<file path="src/rtl/demux1to4_reg.sv">
// Registered 1-to-4 demultiplexer with per-channel valid/ready holding registers.
// Optional auto-scan select pointer enabled by defining DEMUX_SCAN_EN.

module demux1to4_reg_ch #(
  parameter int WIDTH = 1
) (
  input  logic             clk,
  input  logic             rst,
  input  logic             ld_i,
  input  logic [WIDTH-1:0] d_i,
  input  logic             r_i,
  output logic [WIDTH-1:0] y_o,
  output logic             v_o
);
  logic [WIDTH-1:0] y_q, y_d;
  logic             v_q, v_d;

  // A load wins over a consume so a word taken this cycle is replaced without a bubble.
  always_comb begin
    y_d = y_q;
    v_d = v_q;
    if (ld_i) begin
      y_d = d_i;
      v_d = 1'b1;
    end else if (v_q && r_i) begin
      y_d = '0;
      v_d = 1'b0;
    end
  end

  always_ff @(posedge clk or posedge rst) begin
    if (rst) begin
      y_q <= '0;
      v_q <= 1'b0;
    end else begin
      y_q <= y_d;
      v_q <= v_d;
    end
  end

  assign y_o = y_q;
  assign v_o = v_q;
endmodule

module demux1to4_reg #(
  parameter int WIDTH = 1
) (
  input  logic             clk,
  input  logic             rst,
  input  logic [WIDTH-1:0] d,
  input  logic             s0,
  input  logic             s1,
  input  logic             in_valid,
  output logic             in_ready,
  output logic [WIDTH-1:0] y0,
  output logic [WIDTH-1:0] y1,
  output logic [WIDTH-1:0] y2,
  output logic [WIDTH-1:0] y3,
  output logic             v0,
  output logic             v1,
  output logic             v2,
  output logic             v3,
  input  logic             r0,
  input  logic             r1,
  input  logic             r2,
  input  logic             r3
`ifdef DEMUX_SCAN_EN
  ,
  input  logic             scan
`endif
);
  localparam int NUM_LANES = 4;

  logic [NUM_LANES-1:0]            r_vec, v_vec, ld_vec;
  logic [NUM_LANES-1:0][WIDTH-1:0] y_vec;
  logic [1:0]                      sel;
  logic                            accept;

  assign r_vec = {r3, r2, r1, r0};

`ifdef DEMUX_SCAN_EN
  logic [1:0] ptr_q, ptr_d;

  // Pointer advances only on an accepted word while scanning; wraps naturally at 2 bits.
  always_comb begin
    ptr_d = ptr_q;
    if (accept && scan) ptr_d = ptr_q + 2'd1;
  end

  always_ff @(posedge clk or posedge rst) begin
    if (rst) ptr_q <= 2'd0;
    else     ptr_q <= ptr_d;
  end

  assign sel = scan ? ptr_q : {s1, s0};
`else
  assign sel = {s1, s0};
`endif

  assign in_ready = !rst && (!v_vec[sel] || r_vec[sel]);
  assign accept   = in_valid && in_ready;

  for (genvar i = 0; i < NUM_LANES; i++) begin : g_lane
    assign ld_vec[i] = accept && (sel == i[1:0]);

    demux1to4_reg_ch #(.WIDTH(WIDTH)) u_ch (
      .clk  (clk),
      .rst  (rst),
      .ld_i (ld_vec[i]),
      .d_i  (d),
      .r_i  (r_vec[i]),
      .y_o  (y_vec[i]),
      .v_o  (v_vec[i])
    );
  end

  assign {y3, y2, y1, y0} = y_vec;
  assign {v3, v2, v1, v0} = v_vec;
endmodule

</file>
<file path="config.mk">
export PLATFORM = ihp-sg13g2
export DESIGN_NAME = demux1to4_reg
export DESIGN_NICKNAME = d
export VERILOG_FILES = /design/src/rtl/demux1to4_reg.sv
export SDC_FILE = /design/constraint.sdc
export NUM_CORES = 1
export LEC_CHECK = 0
export BUFFER_PORTS_ARGS = -buffer_cell sg13g2_buf_2
export CAP_MARGIN = 20
export CORE_AREA = 18 18 81 84
export CTS_BUF_LIST = sg13g2_buf_16
export CTS_CLUSTER_DIAMETER = 50
export DETAILED_ROUTE_END_ITERATION = 6
export DIE_AREA = 0 0 99 102
export GPL_TIMING_DRIVEN = 0
export SKIP_CTS_REPAIR_TIMING = 1
export SLEW_MARGIN = 0
export SYNTH_ARGS = -nofsm -noshare
export SYNTH_HDL_FRONTEND = slang
export SYNTH_SLANG_ARGS = --single-unit
</file>
<file path="constraint.sdc">
create_clock -name clk -period 1.1 [get_ports clk]
set_input_delay 0.22 -clock clk [delete_from_list [all_inputs] [get_ports clk]]
set_output_delay 0.22 -clock clk [all_outputs]
set_load 0.05 [all_outputs]
</file>
==> metrics.md <==
| Metric | Value |
|---|---|
| Status | `completed` |
| Ports | `19` |
| Vias | `420` |
| Core Area | `0.00401 mm^2` |
| Fraction of layout cells with a size suffix above 1 | `about two fifths` |
| Max Cap Viol | `0` |
| Worst Hold Launch | `g_lane[1].u_ch.y_o` |
| Post-Synthesis Cells | `53` |
| Clock root cell | `buf_16` |
| Initial core utilization | `21.2%` |
| Final Slew Violations | `0` |
| Number of synthesized register bits | `8` |
| Setup slack, reg-to-reg | `approximately 490 ps` |
| DRT antenna net count | `0` |
| Syn_nets | `63` |
| Final nets | `86` |
| Clk Latency, worst-skew pair | `120 ps` |
| Leakage | `183 nW` |
| Die area | `0.0101 mm^2` |
| Setup violations, final | `0` |
| CTS H-Tree Depth | `1` |
| Post-Route WL | `~1900 um` |
| Tapcells | `0` |
| Tcrit/Tclk final | `94.6%` |
| Max Clock Freq | `961 MHz` |
| Critical path arrival | `820 ps` |
| Hold Path End | `g_lane[1].u_ch.y_o` |
| WS Path Type | `flop to output port` |
| Post-route minimum period | `1040 ps` |
| Register Area | `392 um^2` |
| Most common cell after layout, fill and taps aside | `buf_2` |
| Netlist cell types | `17` |
| GRT Residual Overflow | `0` |
| Reg-to-reg endpoint | `g_lane[1].u_ch.y_o` |
| Commonest cells after routing, fill and taps aside | `18 x buf_2, 8 x dfrbpq_1, 5 x nor2b_2, 5 x nand2_1, 5 x nand4_1` |
| Clock sink count | `8` |
| Largest net degree at the start of global routing | `9` |
| Critical Path End Type | `output port` |
| Clk_skew | `0.110 ps` |
| Hold path depth | `2` |
| Multi-input logic area | `441 um^2` |
| Crit path launch type | `flop` |
| RSZ-0062 raised after global routing | `false` |
| First-pass iteration count of the detailed router | `4` |
| Chip Height | `102 um` |
| Final count of hold timing violations | `0` |
| Reg2Reg Depth | `3` |
| Power consumption | `1.16 mW` |
| Worst-Margin Slew | `240 ps` |
| Post-DP HPWL | `~1500 um` |
| ANT cells | `0` |
| Total GRT Usage | `2.69%` |
| Detailed router's first-iteration violation count | `31` |
| CTS Buf Count | `3` |
| Die W | `99 um` |
| Sequential share of the synthesized area | `a little under half` |
| CP Max Fanout | `4` |
| Number of warnings issued by yosys | `1` |
| Vias in the first global route | `437` |
| Hold crit path type | `flop to flop` |
| Clk pin slew, worst setup/hold paths | `20 ps` |
| Max-fanout violation count | `0` |
| Post-Syn Area | `851 um^2` |
| Max VDD drop | `3310 uV` |
| Ys flop type | `dfrbpq_1` |
| Rows | `17` |
| Area delta synth->final | `37.3%` |
| Routed WL per cell | `around 25 um` |
| Slew HR | `90.4%` |
| Fin Hold WS | `between 300 and 400 ps` |
| DRC violations left | `0` |
| DR vias/cell | `between 5 and 6` |
| Post-Route Utilization | `29.1%` |
| Filler cells | `roughly 280` |
| Worst reg2reg startpoint | `g_lane[1].u_ch.v_o` |
| Worst EP required | `880 ps` |
| Input/output buffers | `18` |
| Initial antenna violation count | `0` |
| Placer Congestion | `0.489` |
| Max clock buf depth | `2` |
| Power Density | `992 mW/mm^2` |
| CTS tree | `built` |
| Mean Syn Cell Area | `16.1 um^2` |
| First-pass GRT wire length | `between 2000 and 3000 um` |
metal layers:
metal	GRT usage, %	wire, um	vias up
Metal1	-	-	234
Metal2	6.58	991	186
Metal3	4.38	866	0
Metal4	0	0	0
Metal5	0	0	-
synth_stat cells (2+ instances only):
| library cell | count | area, um^2 |
|---|---|---|
| a21o_1 | 4 | 50.8 |
| dfrbpq_1 | 8 | 392 |
| inv_1 | 4 | 21.8 |
| nand2_1 | 5 | 36.3 |
| nand2b_1 | 3 | 27.2 |
| nand3_1 | 2 | 18.1 |
| nand4_1 | 5 | 54.4 |
| nor2_1 | 4 | 29.0 |
| nor2b_1 | 7 | 63.5 |
| o21ai_1 | 2 | 18.1 |
| or2_1 | 2 | 18.1 |
| or4_1 | 2 | 29.0 |
worst max-delay path by stage:
stage               slack [ps]  cells past startpoint                from        to
floorplan                   90                      3  g_lane[1].u_ch.v_o  in_ready
global placement            90                      5                  r1  in_ready
detailed placement          80                      5                  r1  in_ready
CTS                         -8                      4  g_lane[3].u_ch.v_o  in_ready
global route                 6                      4  g_lane[3].u_ch.v_o  in_ready
finish                      60                      4  g_lane[3].u_ch.v_o  in_ready
cell families after synthesis:
| kind of cell | after synthesis | synth area share (%) |
|---|---|---|
| AOI/OAI and AO/OA | 6 | 8.10 |
| buffers and inverters | 5 | 4.26 |
| DFF | 8 | 46.1 |
| muxes | 1 | 4.48 |
| and+or+nand+nor | 33 | 37.1 |
where the power goes:
part | switching [mW] | internal [mW]
logic | 0.121 | 0.0727
registers | 0.0185 | 0.448
clock network | 0.102 | 0.396
total | 0.242 | 0.917
worst max-delay path, cell delays in order (launching register included):
cell and delay (ps):
dfrbpq_1 200, nor2b_2 150, mux4_1 190, nor2_2 30, buf_2 130
state kept, by name, indices dropped and copies added (netlist names):
name and flops:
g_lane.u_ch.y_o 4, g_lane.u_ch.v_o 4
metrics by stage:
step	instances	setup slack [ps]	TNS [ps]	area [um^2]
final	74	59.9	0	1170
after floorplan	53	85.7	0	855
after global routing	74	6.31	0	1170
after global placement	71	93.0	0	1020
after CTS	74	-8.10	-8.10	1150
after detailed placement	71	77.8	0	1020
final cells by class:
class / instances / share of cell area [%]
plain buffers: 1 / 1.24
clock buffers: 3 / 11.6
inverters: 4 / 1.86
multi-input cells: 40 / 37.7
flip-flops and latches: 8 / 33.5
repair buffers: 18 / 14.0
Note: power is estimated with default switching activity, not from simulation.
